This run uses the ASAP7 PDK with modified .lib files. The gates' delay, capacitance and power values were changed, so the results differ from those of the original ASAP7. The other PDK files (.lef, .gds, wire RC) are unchanged.

<file path="config.mk">
export PLATFORM = asap7
export DESIGN_NAME = audio_mavg_filter
export DESIGN_NICKNAME = d
export VERILOG_FILES = /design/src/rtl/audio_mavg_filter.sv
export SDC_FILE = /design/constraint.sdc
export NUM_CORES = 1
export LEC_CHECK = 0
export BC_NLDM_LIB_FILES = /design/modified/asap7sc7p5t_AO_RVT_FF_nldm_211120.lib /design/modified/asap7sc7p5t_INVBUF_RVT_FF_nldm_220122.lib /design/modified/asap7sc7p5t_OA_RVT_FF_nldm_211120.lib /design/modified/asap7sc7p5t_SIMPLE_RVT_FF_nldm_211120.lib /design/modified/asap7sc7p5t_SEQ_RVT_FF_nldm_220123.lib
export BUFFER_PORTS_ARGS = -buffer_cell BUFx2_ASAP7_75t_R
export CAP_MARGIN = 20
export CELL_PAD_IN_SITES_DETAIL_PLACEMENT = 0
export CELL_PAD_IN_SITES_GLOBAL_PLACEMENT = 1
export CORE_AREA = 0.8 0.8 29.3 29.5
export CORNER = BC
export DETAILED_ROUTE_END_ITERATION = 8
export DIE_AREA = 0 0 30.1 30.3
export PLACE_DENSITY_LB_ADDON = 0.2
export RECOVER_POWER = 100
export SETUP_SLACK_MARGIN = 20.0
export SLEW_MARGIN = 20
export SYNTH_ARGS = -nofsm -noshare
export SYNTH_HDL_FRONTEND = slang
export SYNTH_SLANG_ARGS = --single-unit
</file>
<file path="constraint.sdc">
# times in ps, capacitances in fF
create_clock -name clk -period 360 [get_ports clk]
set_clock_uncertainty 15 [all_clocks]
set_input_delay 0 -clock clk [delete_from_list [all_inputs] [get_ports clk]]
set_output_delay 0 -clock clk [all_outputs]
set_load 2 [all_outputs]
</file>
<file path="src/rtl/audio_mavg_filter.sv">
// rtl/audio_mavg_filter.sv - multi-channel moving-average (boxcar) low-pass filter
//
// Each channel keeps a DEPTH-deep circular history and a full-precision running
// sum. The output is the floor average of the window, registered one cycle
// after the sample is accepted. All channels share one valid/ready handshake.
module audio_mavg_filter #(
  parameter int DATA_W     = 24,
  parameter int LOG2_DEPTH = 3,
  parameter int CHANNELS   = 2
) (
  input  logic                         clk,
  input  logic                         reset,
  input  logic [CHANNELS*DATA_W-1:0]   in_data,
  input  logic                         in_valid,
  output logic                         in_ready,
  output logic [CHANNELS*DATA_W-1:0]   out_data,
  output logic                         out_valid,
  input  logic                         out_ready,
  input  logic                         bypass,
  input  logic                         flush,
  output logic                         primed
);

  localparam int DEPTH = 1 << LOG2_DEPTH;
  // The sum of DEPTH samples always fits in DATA_W + LOG2_DEPTH signed bits.
  localparam int SUM_W = DATA_W + LOG2_DEPTH;

  localparam logic [LOG2_DEPTH-1:0] PTR_ONE  = LOG2_DEPTH'(1);
  localparam logic [LOG2_DEPTH:0]   FILL_ONE = (LOG2_DEPTH + 1)'(1);
  localparam logic [LOG2_DEPTH:0]   FILL_MAX = {1'b1, {LOG2_DEPTH{1'b0}}};

  // Shared window bookkeeping
  logic [LOG2_DEPTH-1:0] wptr_q, wptr_d;
  logic [LOG2_DEPTH:0]   fill_q, fill_d;

  // Output register
  logic                       out_valid_q, out_valid_d;
  logic [CHANNELS*DATA_W-1:0] out_data_q;
  logic [CHANNELS*DATA_W-1:0] out_data_d;

  logic accept;

  // Handshake and next-state for the shared pointer, fill count and valid flag
  always_comb begin
    in_ready    = (!out_valid_q || out_ready) && !flush;
    accept      = in_valid && in_ready;
    wptr_d      = wptr_q + PTR_ONE;
    fill_d      = (fill_q == FILL_MAX) ? fill_q : fill_q + FILL_ONE;
    out_valid_d = out_valid_q;
    if (accept) begin
      out_valid_d = 1'b1;
    end else if (out_ready) begin
      out_valid_d = 1'b0;
    end
  end

  // Write pointer and fill count; flush restarts the window like reset does
  always_ff @(posedge clk) begin
    if (reset || flush) begin
      wptr_q <= '0;
      fill_q <= '0;
    end else if (accept) begin
      wptr_q <= wptr_d;
      fill_q <= fill_d;
    end
  end

  // Per-channel history, running sum and averaged result
  for (genvar c = 0; c < CHANNELS; c++) begin : g_ch
    logic [DATA_W-1:0]                 x;
    logic [DATA_W-1:0]                 oldest;
    logic [SUM_W-1:0]                  x_ext;
    logic [SUM_W-1:0]                  oldest_ext;
    logic [SUM_W-1:0]                  sum_q, sum_d;
    logic [DEPTH-1:0][DATA_W-1:0]      hist_q;
    logic [DATA_W-1:0]                 avg;

    assign x          = in_data[c*DATA_W +: DATA_W];
    // The slot about to be overwritten holds the sample leaving the window.
    assign oldest     = hist_q[wptr_q];
    assign x_ext      = {{LOG2_DEPTH{x[DATA_W-1]}}, x};
    assign oldest_ext = {{LOG2_DEPTH{oldest[DATA_W-1]}}, oldest};

    // Running sum after this sample enters and the oldest one leaves
    always_comb begin
      sum_d = sum_q + x_ext - oldest_ext;
    end

    // Dropping the low LOG2_DEPTH bits of a two's-complement sum is the
    // arithmetic shift, i.e. floor toward negative infinity; the remaining
    // bits always fit in DATA_W.
    assign avg = sum_d[SUM_W-1:LOG2_DEPTH];

    assign out_data_d[c*DATA_W +: DATA_W] = bypass ? x : avg;

    // History and running sum; history keeps updating during bypass so the
    // average is correct as soon as bypass drops
    always_ff @(posedge clk) begin
      if (reset || flush) begin
        hist_q <= '0;
        sum_q  <= '0;
      end else if (accept) begin
        hist_q[wptr_q] <= x;
        sum_q          <= sum_d;
      end
    end
  end

  // Output register: loads on accept, holds under backpressure, drains on ready
  always_ff @(posedge clk) begin
    if (reset) begin
      out_valid_q <= 1'b0;
      out_data_q  <= '0;
    end else begin
      out_valid_q <= out_valid_d;
      if (accept) begin
        out_data_q <= out_data_d;
      end
    end
  end

  assign out_valid = out_valid_q;
  assign out_data  = out_data_q;
  assign primed    = (fill_q == FILL_MAX);

endmodule

</file>
<file path="asap7_excerpts/config.mk">
# Excerpt of asap7/config.mk
# A value set with ?= is a default, which the design's own settings replace.
export DONT_USE_CELLS          = *x1p*_ASAP7* *xp*_ASAP7*
export DONT_USE_CELLS          += SDF* ICG*
export PLACE_DENSITY ?= 0.60
export MIN_ROUTING_LAYER       ?= M2
export MIN_CLK_ROUTING_LAYER   ?= M4
export MAX_ROUTING_LAYER       ?= M7
</file>
<file path="asap7_excerpts/tech.lef">
# Excerpt of asap7/lef/asap7_tech_1x_201209.lef
LAYER M2
  TYPE ROUTING ;
  DIRECTION HORIZONTAL ;
  WIDTH 0.018 ;
  PITCH 0.045 0.036 ;
END M2
LAYER M3
  TYPE ROUTING ;
  DIRECTION VERTICAL ;
  PITCH 0.036 ;
  WIDTH 0.018 ;
END M3
LAYER M4
  TYPE ROUTING ;
  DIRECTION HORIZONTAL ;
  PITCH 0.048 ;
  WIDTH 0.024 ;
END M4
LAYER M5
  TYPE ROUTING ;
  DIRECTION VERTICAL ;
  PITCH 0.048 ;
  WIDTH 0.024 ;
END M5
LAYER M6
  TYPE ROUTING ;
  DIRECTION HORIZONTAL ;
  PITCH 0.064 ;
  WIDTH 0.032 ;
END M6
LAYER M7
  TYPE ROUTING ;
  DIRECTION VERTICAL ;
  PITCH 0.064 ;
  WIDTH 0.032 ;
  TYPE ROUTING ;
  DIRECTION VERTICAL ;
END M7
# Excerpt of asap7/lef/asap7sc7p5t_28_R_1x_220121a.lef
SITE asap7sc7p5t
  CLASS CORE ;
  SIZE 0.054 BY 0.270 ;
END asap7sc7p5t
</file>
<file path="asap7_excerpts/setRC.tcl">
# Excerpt of asap7/setRC.tcl
# kohm/um and fF/um, for estimates until the routed wires are extracted.
set_layer_rc -layer M2 -resistance 4.62311E-02 -capacitance 1.84542E-01
set_layer_rc -layer M3 -resistance 3.63251E-02 -capacitance 1.53955E-01
set_layer_rc -layer M4 -resistance 2.03083E-02 -capacitance 1.89434E-01
set_layer_rc -layer M5 -resistance 1.93005E-02 -capacitance 1.71593E-01
set_layer_rc -layer M6 -resistance 1.18619E-02 -capacitance 1.76146E-01
set_layer_rc -layer M7 -resistance 1.25311E-02 -capacitance 1.47030E-01
set_wire_rc -signal -resistance 3.23151E-02 -capacitance 1.73323E-01
set_wire_rc -clock -resistance 5.13971E-02 -capacitance 1.44549E-01
</file>
<file path="asap7_excerpts/modified/cells.lib">
/* modified .lib (not the original values) */
/* Excerpt of the modified library that the flow read. It holds, for a selection of cell families,
   the type with the most instances after synthesis (run 1). Some cells of the worst setup path
   after layout (run 1) are included. Delay tables are given for some arcs of that path, cut to the
   rows and columns near its slews and loads. Where several tables fit an arc's edges, the slowest
   sets its delay; tables that set no delay on this path are left out. The other tables are samples,
   cut to their first index points. Units and nominal conditions, the same in each file, are given
   once. Other cells, attributes and tables are omitted. */
/* /design/modified/asap7sc7p5t_AO_RVT_FF_nldm_211120.lib (modified) */
library (asap7sc7p5t_AO_RVT_FF_nldm_211120) {
  delay_model : table_lookup;
  capacitive_load_unit (1,ff);
  leakage_power_unit : "1pW";
  time_unit : "1ps";
  voltage_unit : "1V";
  nom_voltage : 0.77;
  lu_table_template (delay_template_7x7_x1) {
    variable_1 : input_net_transition;
    variable_2 : total_output_net_capacitance;
  }
  cell (AO21x1_ASAP7_75t_R) {
    area : 0.08748;
    leakage_power () {
      value : 86.1159;
    }
    pin (Y) {
      direction : output;
      function : "(A1 * A2) + (B)";
    }
    pin (A1) {
      direction : input;
      capacitance : 0.452606;
    }
    pin (A2) {
      direction : input;
      capacitance : 0.462946;
    }
    pin (B) {
      direction : input;
      capacitance : 0.463158;
    }
  }
  cell (AOI21x1_ASAP7_75t_R) {
    area : 0.11664;
    pin (Y) {
      direction : output;
      function : "(!A1 * !B) + (!A2 * !B)";
      timing () {
        related_pin : "A2";
        timing_sense : negative_unate;
        timing_type : combinational;
        cell_rise (delay_template_7x7_x1) {
          index_1 ("5, 10, 20");
          index_2 ("0.36, 0.72, 1.44");
          values ( \
            "4.43476, 5.07589, 6.32342", \
            "5.20292, 5.87956, 7.14408", \
            "6.2946, 7.09162, 8.55262" \
          );
        }
      }
    }
    pin (A1) {
      direction : input;
      capacitance : 0.905047;
    }
    pin (A2) {
      direction : input;
      capacitance : 0.795532;
    }
    pin (B) {
      direction : input;
      capacitance : 0.906383;
    }
  }
}
/* /design/modified/asap7sc7p5t_INVBUF_RVT_FF_nldm_220122.lib (modified) */
library (asap7sc7p5t_INVBUF_RVT_FF_nldm_211120) {
  lu_table_template (delay_template_7x7_x1) {
    variable_1 : input_net_transition;
    variable_2 : total_output_net_capacitance;
  }
  cell (BUFx2_ASAP7_75t_R) {
    area : 0.0729;
    leakage_power () {
      value : 106.114;
    }
    pin (Y) {
      direction : output;
      function : "A";
      timing () {
        related_pin : "A";
        timing_sense : positive_unate;
        timing_type : combinational;
        cell_fall (delay_template_7x7_x1) {
          index_1 ("10, 20");
          index_2 ("11.52, 23.04, 46.08");
          values ( \
            "15.3842, 22.7946, 37.5209", \
            "17.0863, 24.4927, 39.2288" \
          );
        }
      }
    }
    pin (A) {
      direction : input;
      capacitance : 0.484715;
    }
  }
  cell (INVx1_ASAP7_75t_R) {
    area : 0.04374;
    leakage_power () {
      value : 32.29;
    }
    pin (Y) {
      direction : output;
      function : "!A";
      timing () {
        related_pin : "A";
        timing_sense : negative_unate;
        timing_type : combinational;
        cell_rise (delay_template_7x7_x1) {
          index_1 ("5, 10");
          index_2 ("0.72, 1.44, 2.88");
          values ( \
            "3.91253, 5.40021, 8.31334", \
            "5.02593, 6.66703, 9.56703" \
          );
        }
      }
    }
    pin (A) {
      direction : input;
      capacitance : 0.546973;
    }
  }
}
/* /design/modified/asap7sc7p5t_OA_RVT_FF_nldm_211120.lib (modified) */
library (asap7sc7p5t_OA_RVT_FF_nldm_211120) {
  lu_table_template (delay_template_7x7_x1) {
    variable_1 : input_net_transition;
    variable_2 : total_output_net_capacitance;
  }
  power_lut_template (power_template_7x7_x1) {
    variable_1 : input_transition_time;
    variable_2 : total_output_net_capacitance;
  }
  cell (OA211x2_ASAP7_75t_R) {
    area : 0.11664;
    leakage_power () {
      value : 156.015;
    }
    pin (Y) {
      direction : output;
      function : "(A1 * B * C) + (A2 * B * C)";
      timing () {
        related_pin : "B";
        timing_sense : positive_unate;
        timing_type : combinational;
        when : "(A1 * A2 * C)";
        cell_fall (delay_template_7x7_x1) {
          index_1 ("20, 40, 80");
          index_2 ("1.44, 2.88, 5.76");
          values ( \
            "20.2891, 22.2185, 25.2907", \
            "24.9523, 26.8601, 29.9286", \
            "32.6177, 34.6727, 37.8913" \
          );
        }
      }
      internal_power () {
        related_pin : "C";
        when : "(!A1 * A2 * B)";
        rise_power (power_template_7x7_x1) {
          index_1 ("5, 10");
          index_2 ("1.44, 2.88, 5.76");
          values ( \
            "0.232196, 0.238266, 0.247609", \
            "0.230043, 0.235908, 0.245331" \
          );
        }
      }
    }
    pin (A1) {
      direction : input;
      capacitance : 0.503284;
    }
    pin (A2) {
      direction : input;
      capacitance : 0.53049;
    }
    pin (B) {
      direction : input;
      capacitance : 0.406426;
    }
    pin (C) {
      direction : input;
      capacitance : 0.415953;
    }
  }
}
/* /design/modified/asap7sc7p5t_SIMPLE_RVT_FF_nldm_211120.lib (modified) */
library (asap7sc7p5t_SIMPLE_RVT_FF_nldm_250407) {
  lu_table_template (delay_template_7x7) {
    variable_1 : input_net_transition;
    variable_2 : total_output_net_capacitance;
  }
  power_lut_template (power_template_7x7) {
    variable_1 : input_transition_time;
    variable_2 : total_output_net_capacitance;
  }
  cell (AND2x2_ASAP7_75t_R) {
    area : 0.08748;
    cell_leakage_power : 128.859;
    leakage_power () {
      value : 128.859;
    }
    pin (Y) {
      direction : output;
      function : "(A * B)";
      timing () {
        related_pin : "A";
        timing_sense : positive_unate;
        timing_type : combinational;
        cell_fall (delay_template_7x7) {
          index_1 ("40, 80");
          index_2 ("1.44, 2.88");
          values ( \
            "17.0555, 18.6582", \
            "22.1272, 23.8637" \
          );
        }
      }
    }
    pin (A) {
      direction : input;
      capacitance : 0.463732;
    }
    pin (B) {
      direction : input;
      capacitance : 0.473149;
    }
  }
  cell (FAx1_ASAP7_75t_R) {
    area : 0.20412;
    cell_leakage_power : 218.145;
    leakage_power () {
      value : 218.145;
    }
    pin (CON) {
      direction : output;
      function : "(!A * !B) + (!A * !CI) + (!B * !CI)";
    }
    pin (SN) {
      direction : output;
      function : "(A * B * !CI) + (A * !B * CI) + (!A * B * CI) + (!A * !B * !CI)";
      timing () {
        related_pin : "A";
        timing_sense : positive_unate;
        timing_type : combinational;
        when : "(B * !CI)";
        cell_fall (delay_template_7x7) {
          index_1 ("10, 20");
          index_2 ("0.72, 1.44, 2.88");
          values ( \
            "25.1272, 33.214, 49.1947", \
            "27.1815, 35.3499, 51.3857" \
          );
        }
      }
    }
    pin (A) {
      direction : input;
      capacitance : 1.94112;
    }
    pin (B) {
      direction : input;
      capacitance : 2.12988;
    }
    pin (CI) {
      direction : input;
      capacitance : 1.56873;
    }
  }
  cell (NAND2x1_ASAP7_75t_R) {
    area : 0.08748;
    cell_leakage_power : 68.6414;
    leakage_power () {
      value : 68.6414;
    }
    pin (Y) {
      direction : output;
      function : "(!A) + (!B)";
      timing () {
        related_pin : "A";
        timing_sense : negative_unate;
        timing_type : combinational;
        cell_rise (delay_template_7x7) {
          index_1 ("5, 10");
          index_2 ("0.72, 1.44, 2.88");
          values ( \
            "7.057, 8.87905, 12.4209", \
            "8.54852, 10.3815, 13.9474" \
          );
        }
      }
      internal_power () {
        related_pin : "B";
        rise_power (power_template_7x7) {
          index_1 ("5, 10, 20");
          index_2 ("0.72, 1.44");
          values ( \
            "0.32633, 0.356784", \
            "0.297632, 0.324054", \
            "0.287487, 0.303293" \
          );
        }
      }
    }
    pin (A) {
      direction : input;
      capacitance : 0.906343;
    }
    pin (B) {
      direction : input;
      capacitance : 0.907662;
    }
  }
  cell (NOR2x1_ASAP7_75t_R) {
    area : 0.08748;
    cell_leakage_power : 49.5427;
    leakage_power () {
      value : 49.5427;
    }
    pin (Y) {
      direction : output;
      function : "(!A * !B)";
      timing () {
        related_pin : "A";
        timing_sense : negative_unate;
        timing_type : combinational;
        cell_rise (delay_template_7x7) {
          index_1 ("5, 10");
          index_2 ("0.72, 1.44, 2.88");
          values ( \
            "7.00172, 8.95111, 12.7639", \
            "8.25938, 10.271, 14.1028" \
          );
        }
      }
    }
    pin (A) {
      direction : input;
      capacitance : 0.784397;
    }
    pin (B) {
      direction : input;
      capacitance : 0.795017;
    }
  }
  cell (OR2x2_ASAP7_75t_R) {
    area : 0.08748;
    pin (Y) {
      direction : output;
      function : "(A) + (B)";
      timing () {
        related_pin : "B";
        timing_sense : positive_unate;
        timing_type : combinational;
        cell_rise (delay_template_7x7) {
          index_1 ("5, 10, 20");
          index_2 ("1.44, 2.88");
          values ( \
            "13.7937, 16.1908", \
            "15.3439, 17.7364", \
            "18.1757, 20.5654" \
          );
        }
      }
    }
    pin (A) {
      direction : input;
      capacitance : 0.57986;
    }
    pin (B) {
      direction : input;
      capacitance : 0.577762;
    }
  }
  cell (OR3x1_ASAP7_75t_R) {
    area : 0.08748;
    cell_leakage_power : 142.701;
    leakage_power () {
      value : 142.701;
    }
    pin (Y) {
      direction : output;
      function : "(A) + (B) + (C)";
    }
    pin (A) {
      direction : input;
      capacitance : 0.660232;
    }
    pin (B) {
      direction : input;
      capacitance : 0.619319;
    }
    pin (C) {
      direction : input;
      capacitance : 0.652731;
    }
  }
  cell (XNOR2x1_ASAP7_75t_R) {
    area : 0.17496;
    pin (Y) {
      direction : output;
      function : "(A * B) + (!A * !B)";
      timing () {
        related_pin : "B";
        timing_sense : positive_unate;
        timing_type : combinational;
        when : "A";
        cell_rise (delay_template_7x7) {
          index_1 ("5, 10, 20");
          index_2 ("0.72, 1.44");
          values ( \
            "8.02043, 8.83019", \
            "8.5386, 9.3459", \
            "9.50292, 10.3188" \
          );
        }
      }
    }
    pin (A) {
      direction : input;
      capacitance : 1.29454;
    }
    pin (B) {
      direction : input;
      capacitance : 1.30841;
    }
  }
  cell (XOR2x2_ASAP7_75t_R) {
    area : 0.16038;
    cell_leakage_power : 287.05;
    leakage_power () {
      value : 287.05;
    }
    pin (Y) {
      direction : output;
      function : "(A * !B) + (!A * B)";
    }
    pin (A) {
      direction : input;
      capacitance : 0.766786;
    }
    pin (B) {
      direction : input;
      capacitance : 0.83294;
    }
  }
}
/* /design/modified/asap7sc7p5t_SEQ_RVT_FF_nldm_220123.lib (modified) */
library (asap7sc7p5t_SEQ_RVT_FF_nldm_220123) {
  lu_table_template (delay_template_7x7) {
    variable_1 : input_net_transition;
    variable_2 : total_output_net_capacitance;
  }
  power_lut_template (passive_power_template_7x1) {
    variable_1 : input_transition_time;
  }
  cell (DFFHQNx1_ASAP7_75t_R) {
    area : 0.2916;
    leakage_power () {
      value : 233.582;
    }
    pin (QN) {
      direction : output;
      function : "IQN";
    }
    pin (CLK) {
      direction : input;
      capacitance : 0.448929;
      internal_power () {
        when : "(!D * !QN)";
        fall_power (passive_power_template_7x1) {
          index_1 ("5, 10, 20");
          values ( \
            "0.722639, 0.716806, 0.711614" \
          );
        }
      }
    }
    pin (D) {
      direction : input;
      capacitance : 0.534361;
    }
    ff (IQN,IQNN) {
      clocked_on : "CLK";
      next_state : "!D";
    }
  }
  cell (DFFHQNx3_ASAP7_75t_R) {
    area : 0.32076;
    pin (QN) {
      direction : output;
      function : "IQN";
      timing () {
        related_pin : "CLK";
        timing_sense : non_unate;
        timing_type : rising_edge;
        cell_fall (delay_template_7x7) {
          index_1 ("5, 10");
          index_2 ("1.44, 2.88, 5.76");
          values ( \
            "31.6914, 33.9405, 37.6238", \
            "32.7638, 35.0116, 38.6941" \
          );
        }
      }
    }
    pin (CLK) {
      direction : input;
      capacitance : 0.44907;
    }
    pin (D) {
      direction : input;
      capacitance : 0.534611;
    }
    ff (IQN,IQNN) {
      clocked_on : "CLK";
      next_state : "!D";
    }
  }
}
</file>
# results with the modified .lib
---- After elaboration in Yosys (flattened, before gate mapping) ----
Index checks and enable logic that the tools add are counted.
storage, ports and cells
  input port bits ......................... 54
  register bits ........................... 494
  RAM bits ................................ 0
  latch bits .............................. 0
  memories kept ........................... 0
  bits in read-only memories .............. 0
cells by class
  multipliers ............................. 0
  multiplexer cells ....................... 12
  $add $sub $neg .......................... 6
  shift operators ......................... 0
  div/mod/pow operators ................... 0
  $lt $le $gt $ge ......................... 2
  bitwise logic cells ..................... 1
  reductions and logical operators ........ 9
  equality and inequality tests ........... 1
operators by type and width
  kind                                                  number
  bitwise mux 192 bit                                   2
  binary-select mux 24 bit (select 3 bit)               2
  two-way mux 24 bit                                    5
  demux 24 bit (select 3 bit)                           1
  adder 27 bit                                          2
  subtractor 27 bit                                     2
  adder 4 x 1 -> 4 bit (second input constant)          1
  equality test 4 bit (second input constant)           1
  < comparator 3 x 4 -> 1 bit (second input constant)   1
  adder 3 x 1 -> 3 bit (second input constant)          1
  >= comparator 3 x 1 -> 1 bit (second input constant)  1
  logical AND 1 bit                                     3
  zero test 1 bit                                       2
  logical OR 1 bit                                      2
  two-way mux 1 bit                                     2
  AND reduction 2 bit                                   1
  nonzero test 2 bit                                    1
  inverter 1 bit                                        1

---- Logic depth before layout (Yosys ltp) ----
Gate-level depths: netlist (run 1).
  depth after elaboration ................. 5
  gate-level depth with buffers ........... 23
  mapped depth without buffers ............ 17

---- Worst setup path after synthesis (run 1) ----
OpenSTA, ideal clock, no wires.
  kind .................................... register -> register
  from .................................... reg wptr_q[0]
  to ...................................... reg out_data_q[21], in the netlist out_data[21]
  period minus slack after synthesis ...... 343.0 ps
  arrival time ............................ 317.9 ps
  setup slack ............................. 17.0 ps
  library setup time ...................... 10.1 ps
  cell stages (with the launch flop) ...... 22
  cells stage by stage .................... DFFHQNx1 > BUFx2 > BUFx2 > BUFx2 > NAND2x1 > OA211x2 > OR3x1 > OA21x2 > FAx1 > INVx1 > FAx1 > MAJx2 > MAJx2 > AO21x1 > AO21x1 > AO31x2 > AND3x1 > AO21x1 > XOR2x2 > OR2x2 > AO32x1 > BUFx2
between the ends
  word-level cells in the longest chain between the ends .. 4
ends and longest elaborated chain
  what                                      RTL line  text
  start, declared                           33        logic [LOG2_DEPTH-1:0] wptr_q, wptr_d;
  start signal, assigned                    63        wptr_q <= wptr_d;
  binary-select mux 24 bit (select 3 bit)   80        assign oldest = hist_q[wptr_q];
  two-way mux 24 bit (implied by the code)  80
  subtractor 27 bit                         86        sum_d = sum_q + x_ext - oldest_ext;
  two-way mux 24 bit                        94        assign out_data_d[c*DATA_W +: DATA_W] = bypass ? x : avg;
  end signal, assigned                      117       out_data_q <= out_data_d;
  end, declared                             38        logic [CHANNELS*DATA_W-1:0] out_data_q;
Every way passes these cells. The select of a mux whose other input is x is not followed.
A chain may end at the register's enable or synchronous reset.

---- Worst setup path after layout (run 1) ----
  from .................................... reg wptr_q[1]
  to ...................................... reg out_data_q[20], in the netlist out_data[20]
The elaborated chain is that of the path after synthesis.

---- Cells and area after synthesis (run 1), for the excerpt's cell types ----
instances and area
  library cell      number  area (um2)
  OA211x2           642     74.883
  NAND2x1           615     53.800
  DFFHQNx1          494     144.050
  BUFx2             319     23.255
  INVx1             287     12.553
  AO21x1            115     10.060
  OR3x1             72      6.299
  AND2x2            70      6.124
  OR2x2             70      6.124
  XOR2x2            61      9.783
  FAx1              52      10.614
  NOR2x1            26      2.274
  AOI21x1           15      1.750
  XNOR2x1           4       0.700
  other types (23)  320     39.730
  total             3162    402.000

---- Slew, load and delay along the final worst setup path (run 1) ----
Loads are pin plus wire capacitance. Wire resistance can move a delay away from a plain table lookup.
launch
  kind .................................... register -> register
  launch clock arrival .................... 37.9 ps
arcs
  library cell  arc      transitions  wire delay to the input (ps)  input transition (ps)  fanout  load capacitance (fF)  arc delay (ps)  output arrival (ps)
  DFFHQNx3      CLK->QN  rise->fall   0.0                           9.9                    1       1.21                   32.4            70.3
  BUFx6f        A->Y     fall->fall   0.1                           12.3                   8       8.33                   8.8             79.2
  BUFx6f        A->Y     fall->fall   0.9                           7.0                    21      17.40                  7.6             87.7
  BUFx2         A->Y     fall->fall   5.1                           19.6                   21      17.84                  18.5            111.3
  OA211x2       B->Y     fall->fall   4.8                           32.2                   1       1.11                   22.7            138.7
  OR3x1         C->Y     fall->fall   0.2                           6.9                    1       0.69                   20.4            159.2
  OA21x2        B->Y     fall->fall   0.0                           8.5                    1       3.69                   10.7            170.0
  FAx1          A->SN    fall->fall   1.3                           11.7                   3       2.16                   41.2            212.4
  AND2x2        A->Y     fall->fall   0.3                           41.9                   1       1.19                   17.0            229.7
  MAJx2         C->Y     fall->fall   0.1                           5.3                    3       3.72                   20.5            250.3
  MAJx2         C->Y     fall->fall   0.4                           14.5                   1       1.19                   19.1            269.8
  MAJx2         C->Y     fall->fall   0.1                           8.5                    2       2.19                   19.3            289.2
  AOI21x1       A2->Y    fall->rise   0.3                           10.3                   1       0.71                   5.9             295.3
  OA21x2        B->Y     rise->rise   0.1                           6.9                    4       4.12                   13.7            309.1
  OA31x2        A2->Y    rise->rise   1.0                           12.2                   1       1.33                   14.2            324.3
  XNOR2x1       B->Y     rise->rise   0.1                           6.3                    2       1.33                   8.8             333.2
  OR2x2         B->Y     rise->rise   0.1                           7.7                    1       0.40                   12.9            346.1
  AO32x1        B1->Y    rise->rise   0.0                           8.0                    1       0.69                   11.8            358.0
at the end point
  arrival time ............................ 358.0 ps
  required time ........................... 375.6 ps
  setup slack ............................. 17.6 ps

# results with the modified .lib
==> reports/results.ini, run 1 <==
[power_and_ir_drop]
totalPowerFinal_mw=4.91
p_per_area_mw_per_mm2=10900
ir_drop_mv=5.55
p_leak_nw=431

[critical_path]
arrival_ps=358
reg2reg_from=wptr_q[1]
r2r_setup_slack_ps=18
critPathLaunch=wptr_q[1]
r2r_cells=17
crit_type=register to register
endpoint=out_data[20]
startpoint_type=register
worstPathMaxFanout=21
crit_required_ps=376
r2r-end=out_data[20]
end_kind=register

[timing]
fmax_ghz=2.92
post-route-period-util=0.951
report.final.slew_viol_count=0
setup_viol=0
rsz0062_at_grt=false
min_period_ps=342
final_hold_viol_count=0
worst_pin_slew_ps=249
maxSlewHeadroom=0.221
whs_ps=1.18
fin_setup_tns_ps=0

[drt]
drcViolationCount=0
wl_m2_um=4330
wl_m4_um=1380
via_per_inst=8.06
dr.pass1.iters=5
ant_nets=0
vias=30862
post_drt_wl_per_cell_um=2.69
top_layer_used=M5
drt_iter0_markers=761
drt-total-wl_um=10300
wl_m3_um=4470

[synth]
synth_cells=3162
yosysUniqueCellTypes=37
async_flop_share=0
ys_ff_latch=494
netlist.area_leader.share=0.358
ys.flop_type=DFFHQNx1
yosys.area.top_type=DFFHQNx1
yosysMostFrequentCell=OA211x2
syn_avg_cell_area_um2=0.127
yosys_warnings=1
synth_seq_area_share=0.358
synth_area_leaders=DFFHQNx1 36%, OA211x2 19%, NAND2x1 13%
syn_area_um2=402
synth.net_count=3268
synth_common_cells=642 x OA211x2, 615 x NAND2x1, 494 x DFFHQNx1

[final_layout]
finalNetCount=3645
stdcell_count=3827
area_growth_pct=11.7
fin_area_um2=449
diodes=0
drive_gt1_frac=0.485

[global_routing]
grt_use_total=0.132
overflow=0
first_global_vias=26901
grt_pass1_wl_um=15300
grt_max_degree=109

[cts]
clk_pin_slew_worst_paths_ps=10
htree_levels=1
cts_root_buf=BUFx8
cts.sinks=494
numCtsBuffers=29
clk_latency_ps=40
cts_tree=built
cts_buffer_depth=3

[status]
status=finished clean

[placed_design]
port_buffers=104
post_dp_cell_area_um2=402
hpwl_um=6070
place_inst=3292
gp_congestion=0.576

[die]
fp.dieH_um=30.3
die_w_um=30.1
design.die.area_um2=912
rows=106
core_area_um2=814
start_util=0.494
io_pins=105

[hold_path]
holdPathStages=9
hold_path.class=input port to register

[flow_run]
max-cap-violations=0

==> worst max-delay path, stage by stage, from the launching register on <==
cell	delay (ps)
DFFHQNx3	32
BUFx6f	9
BUFx6f	8
BUFx2	18
OA211x2	23
OR3x1	20
OA21x2	11
FAx1	41
AND2x2	17
MAJx2	20
MAJx2	19
MAJx2	19
AOI21x1	6
OA21x2	14
OA31x2	14
XNOR2x1	9
OR2x2	13
AO32x1	12
==> layout by cell type (no fill, tap or decap), types with 3 or more instances in the layout <==
| cell type | synthesis | layout |
|---|---|---|
| AO32x1 | 14 | 14 |
| BUFx3 | 1 | 84 |
| OA211x2 | 642 | 642 |
| OR3x1 | 72 | 70 |
| XNOR2x2 | 38 | 38 |
| INVx3 | 0 | 11 |
| XNOR2x1 | 4 | 4 |
| OA21x2 | 73 | 73 |
| XOR2x2 | 61 | 61 |
| BUFx6f | 2 | 16 |
| AOI21x1 | 15 | 15 |
| AND3x1 | 28 | 28 |
| DFFHQNx1 | 494 | 492 |
| MAJx2 | 39 | 39 |
| INVx1 | 287 | 286 |
| AO21x1 | 115 | 115 |
| AO221x1 | 11 | 11 |
| AOI211x1 | 20 | 20 |
| NOR2x1 | 26 | 25 |
| OAI21x1 | 60 | 60 |
| BUFx16f | 0 | 26 |
| OR2x2 | 70 | 70 |
| NAND3x1 | 3 | 3 |
| AO22x1 | 4 | 4 |
| BUFx8 | 0 | 3 |
| FAx1 | 52 | 52 |
| NAND2x1 | 615 | 615 |
| AND2x2 | 70 | 70 |
| AND4x1 | 16 | 16 |
| BUFx2 | 319 | 574 |
==> through the flow <==
stage / utilization / worst slack [ps]
floorplan: - / 21.5
global placement: 0.494 / 21.8
detailed placement: 0.494 / 16.9
CTS: 0.547 / 20.3
global route: 0.551 / 10.9
finish: 0.551 / 17.6
==> per-layer routing <==
metal  up-vias  track usage
M6           0            0
M3        1975        0.234
M7           -            0
M1       11412            -
M4         113       0.0384
M2       17362        0.363
M5           0       0.0114
==> worst min path at each step <==
stage	start	endpoint	slack [ps]
finish	in_valid	wptr_q[0]	1
floorplan	in_valid	wptr_q[0]	-10
detailed placement	out_ready	out_valid	1
global route	in_valid	wptr_q[0]	0.9
CTS	in_data[43]	g_ch[1].hist_q[187]	0.4
global placement	out_ready	out_valid	1
==> report_power, final <==
group	leakage, nW	total (mW)	switching (mW)	internal, mW
Combinational	292	1.23	0.569	0.665
Sequential	126	2.15	0.0262	2.13
Clock	12.9	1.53	0.697	0.830
==> sequential cells by signal, indices dropped and copies added (netlist names) <==
| register | count |
|---|---|
| g_ch.hist_q | 384 |
| out_valid | 1 |
| g_ch.sum_q | 54 |
| fill_q | 4 |
| out_data | 48 |
| wptr_q | 3 |
==> area by class of cell <==
type                    count  area [um2]
clock buffers              37        9.81
flip-flops and latches    494         144
multi-input cells        2058         222
fillers                  4284         365
repair buffers            668        51.1
clock inverters            16        1.85
inverters                 288        12.6
well taps                 266        7.76
==> repair_timing <==
action | 4_1_cts | 5_1_grt
endpoints found under the hold margin | 446 | 0
hold buffers | 434 | 0
setup endpoints to repair | 0 | 53
gates resized for setup | 0 | 3
setup buffers | 0 | 48
==> cells by family (layout without fill, tap and decap cells) <==
logic type                 after synthesis  count (layout)  synth area share
AOI/OAI and AO/OA                      962             962             0.274
and+or+nand+nor                        902             902             0.198
buffers and inverters                  610            1009            0.0902
DFF                                    494             494             0.358
xor gates and xnor gates               103             103            0.0412
adders and majority gates               91              91            0.0391
No activity file was read; power rests on OpenSTA's default activity.
==> inputs of run 2 (changes only) <==
--- a/config.mk
+++ b/config.mk
@@ -8,14 +8,12 @@
 export BC_NLDM_LIB_FILES = /design/modified/asap7sc7p5t_AO_RVT_FF_nldm_211120.lib /design/modified/asap7sc7p5t_INVBUF_RVT_FF_nldm_220122.lib /design/modified/asap7sc7p5t_OA_RVT_FF_nldm_211120.lib /design/modified/asap7sc7p5t_SIMPLE_RVT_FF_nldm_211120.lib /design/modified/asap7sc7p5t_SEQ_RVT_FF_nldm_220123.lib
 export BUFFER_PORTS_ARGS = -buffer_cell BUFx2_ASAP7_75t_R
 export CAP_MARGIN = 20
-export CELL_PAD_IN_SITES_DETAIL_PLACEMENT = 0
-export CELL_PAD_IN_SITES_GLOBAL_PLACEMENT = 1
-export CORE_AREA = 0.8 0.8 29.3 29.5
+export CORE_AREA = 0.8 0.8 27.1 27.3
 export CORNER = BC
 export DETAILED_ROUTE_END_ITERATION = 8
-export DIE_AREA = 0 0 30.1 30.3
+export DIE_AREA = 0 0 27.9 28.1
 export PLACE_DENSITY_LB_ADDON = 0.2
-export RECOVER_POWER = 100
+export RECOVER_POWER = 25
 export SETUP_SLACK_MARGIN = 20.0
 export SLEW_MARGIN = 20
 export SYNTH_ARGS = -nofsm -noshare
# results with the modified .lib
==> run 2 against run 1 <==
Hold slack got worse by 1.3 ps. Total power decreased by 0.11%. Count of clock-buffer cells in the layout increased by 5. Core utilization increased by 9.2 points. Register-to-register slack improved by 5 ps. Cell area decreased by 0.44%. Largest cell class unchanged. Critical path depth decreased by 1. Combinational power about the same. The flow now finishes with violations (negative hold slack, max-capacitance violations). Worst setup slack improved by 5.3 ps. Sequential cell count unchanged. Die area decreased by 14%. Sequential power about the same.
==> reports/results.ini, run 2 (synthesized netlist as in run 1, its figures left out) <==
[critical_path]
cp_cell_sequence=BUFx6f -> NAND2x1 -> OA211x2 -> OR3x1 -> OA21x2 -> FAx1 -> AND2x2 -> MAJx2 -> AO211x2 -> AO21x1 -> AO31x2 -> AND3x1 -> AO21x1 -> XOR2x2 -> OR2x2 -> AO32x1
crit_required_ps=378
critPathSlowestCell=FAx1
critPathTopFamily=compound AO/OA/AOI/OAI gates
crit_type=register to register
arrival_ps=355
worstPathMaxFanout=72
r2r_cells=16
reg2reg_from=wptr_q[0]
r2r_setup_slack_ps=23
end_kind=register
max_stage_delay_ps=56
r2r-end=out_data[21]
crit_buf_inv=1
startpoint_type=register
cpMostUsedCell=AO21x1

[global_routing]
gr-usage-m2=0.389
m4_usage=0.0497
grt_use_total=0.147
grt_pass1_wl_um=14900
overflow=0
grt-busiest-layer=M2
use_m3=0.268
grt_max_degree=149
first_global_vias=27075

[drt]
vias=30865
wl_m3_um=4350
drt-total-wl_um=9830
wl_m2_um=3700
ant_nets=0
drt_iter0_markers=839
wl_m4_um=1640
drcViolationCount=0
post_drt_wl_per_cell_um=2.60
dr.pass1.iters=4
via_per_inst=8.15

[final_layout]
nFillCells=3630
largest_reg_flops=384
seq_area_um2=144
mostFrequentLayoutCells=642 x OA211x2, 614 x NAND2x1, 564 x BUFx2
drive_gt1_frac=0.482
diodes=0
regMostFlops=g_ch.hist_q
layout_commonest_cell=OA211x2
stdcell_count=3787
area_growth_pct=11.2
final_util=0.644
multi_input_area_um2=222
finalNetCount=3624

[flow_run]
max-cap-violations=1

[timing]
worst_pin_slew_ps=236
min_period_ps=337
final_hold_viol_count=2
maxSlewHeadroom=0.261
fin_setup_tns_ps=0
whs_ps=-0.134
rsz0062_at_grt=true
fmax_ghz=2.97
post-route-period-util=0.936
report.final.slew_viol_count=0
setup_viol=0

[die]
io_pins=105
core_area_um2=694
start_util=0.579
rows=98
fp.dieH_um=28.1
die_w_um=27.9
design.die.area_um2=784

[hold_path]
hold_start=in_data[47]
hold_end=g_ch[1].hist_q[143]
hold_path.class=input port to register
holdPathStages=9

[cts]
clk_pin_slew_worst_paths_ps=21
cts_tree=built
clk_latency_ps=46
cts.sinks=494
numCtsBuffers=29
cts_root_buf=BUFx8
cts_buffer_depth=3
htree_levels=1

[power_and_ir_drop]
p_per_area_mw_per_mm2=11000
totalPowerFinal_mw=4.91
ir_drop_mv=7.25
p_leak_nw=432

[placed_design]
place_inst=3272
hpwl_um=5770
port_buffers=104
gp_congestion=0.585

[status]
status=finished, violations left
violations=negative hold slack, max-capacitance violations

run 2: cell types whose count changed in the layout (fill, tap and decap cells not counted), moves of 2 or more:
| cell | previous run | this run |
|---|---|---|
| INVx3 | 11 | 9 |
| BUFx3 | 84 | 74 |
| BUFx2 | 574 | 564 |
| BUFx4f | 0 | 2 |
| BUFx6f | 16 | 19 |
run 2: power by group:
part | leakage [nW] | switching [mW] | internal, mW
clock network | 13.0 | 0.692 | 0.850
registers | 126 | 0.0267 | 2.12
logic | 292 | 0.565 | 0.650
run 2: cell type report:
type                       instances  share of cell area
clock buffer                      42              0.0230
clock inverter                    12             0.00326
inverter                         288              0.0282
multi-input combinational       2058               0.496
sequential                       494               0.322
tap                              246              0.0160
timing repair buffer             647               0.111
run 2: timing repair:
action / CTS / global route
endpoints found under the setup margin: 5 / 20
gates resized for setup: 0 / 1
pin swaps: 2 / 5
setup buffers: 6 / 12
hold buffers: 442 / 1
endpoints found under the hold margin: 482 / 1
run 2: per-stage QoR:
step	hold WS (ps)	setup WS, ps	cell area [um2]
after CTS	0.0201	20.6	446
final	-0.134	22.9	447
after global routing	0.774	15.9	447
after global placement	1.25	13.9	402
after floorplan	-9.83	21.5	402
after detailed placement	1.47	10.4	402
run 2: per-layer routing:
layer | vias to the layer above | part of all wire
M1 | 11370 | -
M2 | 17024 | 0.38
M3 | 2319 | 0.44
M4 | 150 | 0.17
M5 | 2 | 0.013
M6 | 0 | 0.00020
M7 | - | 0
run 2: worst reg2reg max path: stages (launching register included):
cell,delay [ps]
DFFHQNx1,40
BUFx6f,15
NAND2x1,25
OA211x2,19
OR3x1,20
OA21x2,10
FAx1,56
AND2x2,20
MAJx2,18
AO211x2,11
AO21x1,12
AO31x2,11
AND3x1,12
AO21x1,11
XOR2x2,13
OR2x2,12
AO32x1,12
run 2: worst max path at each step:
stage,from,endpoint,slack [ps],cells past startpoint
floorplan,wptr_q[0],out_data[21],21,21
global placement,wptr_q[1],g_ch[0].sum_q[26],14,15
detailed placement,wptr_q[1],out_data[20],10,16
CTS,wptr_q[0],out_data[41],21,16
global route,wptr_q[0],g_ch[0].sum_q[26],16,16
finish,wptr_q[0],out_data[21],23,16
==> inputs of run 3 (changes only) <==
--- a/config.mk
+++ b/config.mk
@@ -5,16 +5,17 @@
 export SDC_FILE = /design/constraint.sdc
 export NUM_CORES = 1
 export LEC_CHECK = 0
+export ABC_AREA = 1
 export BC_NLDM_LIB_FILES = /design/modified/asap7sc7p5t_AO_RVT_FF_nldm_211120.lib /design/modified/asap7sc7p5t_INVBUF_RVT_FF_nldm_220122.lib /design/modified/asap7sc7p5t_OA_RVT_FF_nldm_211120.lib /design/modified/asap7sc7p5t_SIMPLE_RVT_FF_nldm_211120.lib /design/modified/asap7sc7p5t_SEQ_RVT_FF_nldm_220123.lib
 export BUFFER_PORTS_ARGS = -buffer_cell BUFx2_ASAP7_75t_R
 export CAP_MARGIN = 20
-export CORE_AREA = 0.8 0.8 27.1 27.3
+export CORE_AREA = 0.8 0.8 26.7 26.9
 export CORNER = BC
 export DETAILED_ROUTE_END_ITERATION = 8
-export DIE_AREA = 0 0 27.9 28.1
+export DIE_AREA = 0 0 27.5 27.7
 export PLACE_DENSITY_LB_ADDON = 0.2
 export RECOVER_POWER = 25
-export SETUP_SLACK_MARGIN = 20.0
+export SETUP_SLACK_MARGIN = 50.0
 export SLEW_MARGIN = 20
 export SYNTH_ARGS = -nofsm -noshare
 export SYNTH_HDL_FRONTEND = slang
# results with the modified .lib
==> run 3 against run 2 <==
The run now ends clean. Register-to-register slack improved by 13 ps. Combinational power about the same. Maximum frequency grew 4.1%. Final cell count shrank 2.7%. Sequential share of layout area grew 0.73 points. Die area fell by 2.8%. Core utilization rose by 0.82 points. Area after synthesis is 2.5% lower. Synthesized cell count is 3.9% lower. Critical endpoint is now g_ch[1].hist_q[27]. Largest cell class unchanged.
==> reports/results.ini, run 3 <==
[status]
status=finished clean

[synth]
synth_common_cells=494 x DFFHQNx1, 419 x AO21x1, 369 x NAND2x1
netlist.area_leader.share=0.367
synth_seq_area_share=0.367
synth_cells=3039
async_flop_share=0
ys_ff_latch=494
syn_area_um2=392
yosys_warnings=1
synth.net_count=3145
ys.flop_type=DFFHQNx1
yosysMostFrequentCell=DFFHQNx1
yosysUniqueCellTypes=33
syn_avg_cell_area_um2=0.129
yosys.area.top_type=DFFHQNx1
synth_area_leaders=DFFHQNx1 37%, OA211x2 10%, AO21x1 9.4%

[global_routing]
overflow=0
grt_max_degree=118
grt_pass1_wl_um=14500
first_global_vias=26935
grt_use_total=0.145

[die]
design.die.area_um2=762
start_util=0.585
fp.dieH_um=27.7
io_pins=105
core_area_um2=670
die_w_um=27.5
rows=96

[final_layout]
largest_reg_flops=384
nFillCells=3425
layout_commonest_cell=BUFx2
drive_gt1_frac=0.429
area_growth_pct=11.5
stdcell_count=3684
seq_area_um2=144
diodes=0
mostFrequentLayoutCells=591 x BUFx2, 493 x DFFHQNx1, 416 x AO21x1
regMostFlops=g_ch.hist_q
multi_input_area_um2=215
finalNetCount=3528

[critical_path]
crit_type=register to register
crit_required_ps=378
critPathSlowestCell=OR4x2
worstPathMaxFanout=52
r2r_cells=10
crit_buf_inv=4
cp_cell_sequence=NOR2x1 -> NOR2x1 -> AND2x2 -> INVx1 -> BUFx2 -> OR4x2 -> BUFx6f -> NAND2x1 -> OA211x2 -> BUFx2
end_kind=register
max_stage_delay_ps=66
cp.depth=10
critPathTopFamily=simple AND/OR/NAND/NOR gates
arrival_ps=342
startpoint_type=register

[timing]
worst_pin_slew_ps=254
rsz0062_at_grt=false
report.final.slew_viol_count=0
setup_viol=0
post-route-period-util=0.899
fin_setup_tns_ps=0
min_period_ps=324
fmax_ghz=3.09
whs_ps=2.38
final_hold_viol_count=0
maxSlewHeadroom=0.207

[placed_design]
port_buffers=104
gp_congestion=0.592
place_inst=3144
hpwl_um=5600

[drt]
drt-total-wl_um=9490
drcViolationCount=0
via_per_inst=8.20
post_drt_wl_per_cell_um=2.58
vias=30199
wl_m2_um=3690
drt_iter0_markers=950
wl_m3_um=4380
ant_nets=0
wl_m4_um=1270
dr.pass1.iters=4

[power_and_ir_drop]
seq_power_share=0.444
pwr-share-comb=0.251
ir_drop_mv=6.11
sw_frac_of_total=0.264
power_switching_mw=1.28
p_per_area_mw_per_mm2=11100
totalPowerFinal_mw=4.85
p_clk_frac=0.305
p_leak_nw=388
p_int_mw=3.57

[cts]
cts_root_buf=BUFx8
cts_buffer_depth=3
clk_latency_ps=43
cts.sinks=494
numCtsBuffers=28
clk_pin_slew_worst_paths_ps=15
htree_levels=1
cts_tree=built

[hold_path]
holdPathStages=9
hold_path.class=input port to register

[flow_run]
max-cap-violations=0

[run 3: worst paths after layout]
check,end,slack (ps),startpoint
hold / removal,g_ch[0].hist_q[71],2,in_data[23]
setup / recovery,g_ch[1].hist_q[27],36,out_valid
setup reg to reg,g_ch[1].hist_q[27],36,out_valid
hold reg to reg,fill_q[3],13,fill_q[3]
[run 3: stage by stage]
step / area, um2 / utilization / setup WS (ps)
2_1_floorplan: 392 / - / 58.3
3_3_place_gp: 390 / 0.582 / 40.2
3_5_place_dp: 390 / 0.582 / 40.4
4_1_cts: 435 / 0.649 / 52.2
5_1_grt: 437 / 0.652 / 35.1
6_report: 437 / 0.652 / 36.3
[run 3: cell type report]
| cell class | instances | share of cell area |
|---|---|---|
| multi-input combinational | 1980 | 0.491 |
| sequential | 494 | 0.330 |
| timing repair buffer | 635 | 0.110 |
| inverter | 283 | 0.0288 |
| clock buffer | 40 | 0.0224 |
| tap | 241 | 0.0161 |
| clock inverter | 11 | 0.00197 |
[run 3: timing repair]
| item | CTS | global route |
|---|---|---|
| setup endpoints to repair | 5 | 28 |
| setup buffers | 3 | 17 |
| pin swaps | 1 | 26 |
| resized for setup | 0 | 13 |
| hold endpoints to repair | 479 | 4 |
| hold buffers | 466 | 2 |
| gates cloned | 0 | 1 |
[run 3: logic make-up after synthesis]
logic type / Yosys count / synth area share
compound gates: 1268 / 0.353
xor+xnor: 98 / 0.0404
fa+ha+maj: 54 / 0.0277
buf+inv: 565 / 0.0856
flops: 494 / 0.367
simple gates: 560 / 0.126
[run 3: power by group through the flow]
stage          Sequential, mW  Combinational, mW  Clock [mW]
2_1_floorplan            2.19              0.955           0
3_3_place_gp             2.20               1.08           0
3_5_place_dp             2.20               1.08           0
4_1_cts                  2.16               1.18        1.48
5_1_grt                  2.15               1.27        1.54
6_report                 2.15               1.22        1.48
[run 3: routing by layer]
metal  vias to the layer above  share of wire  GRT usage
M7                           -              0          0
M6                           0              0          0
M5                           0          0.015     0.0154
M4                         156           0.13     0.0322
M3                        2283           0.46      0.283
M2                       16699           0.39      0.377
M1                       11061              -          -
[run 3: worst reg2reg max path, stage delays in order, from the launching register on]
cell and delay [ps]:
DFFHQNx1 26, NOR2x1 12, NOR2x1 15, AND2x2 13, INVx1 8, BUFx2 25
OR4x2 69, BUFx6f 15, NAND2x1 98, OA211x2 16, BUFx2 7
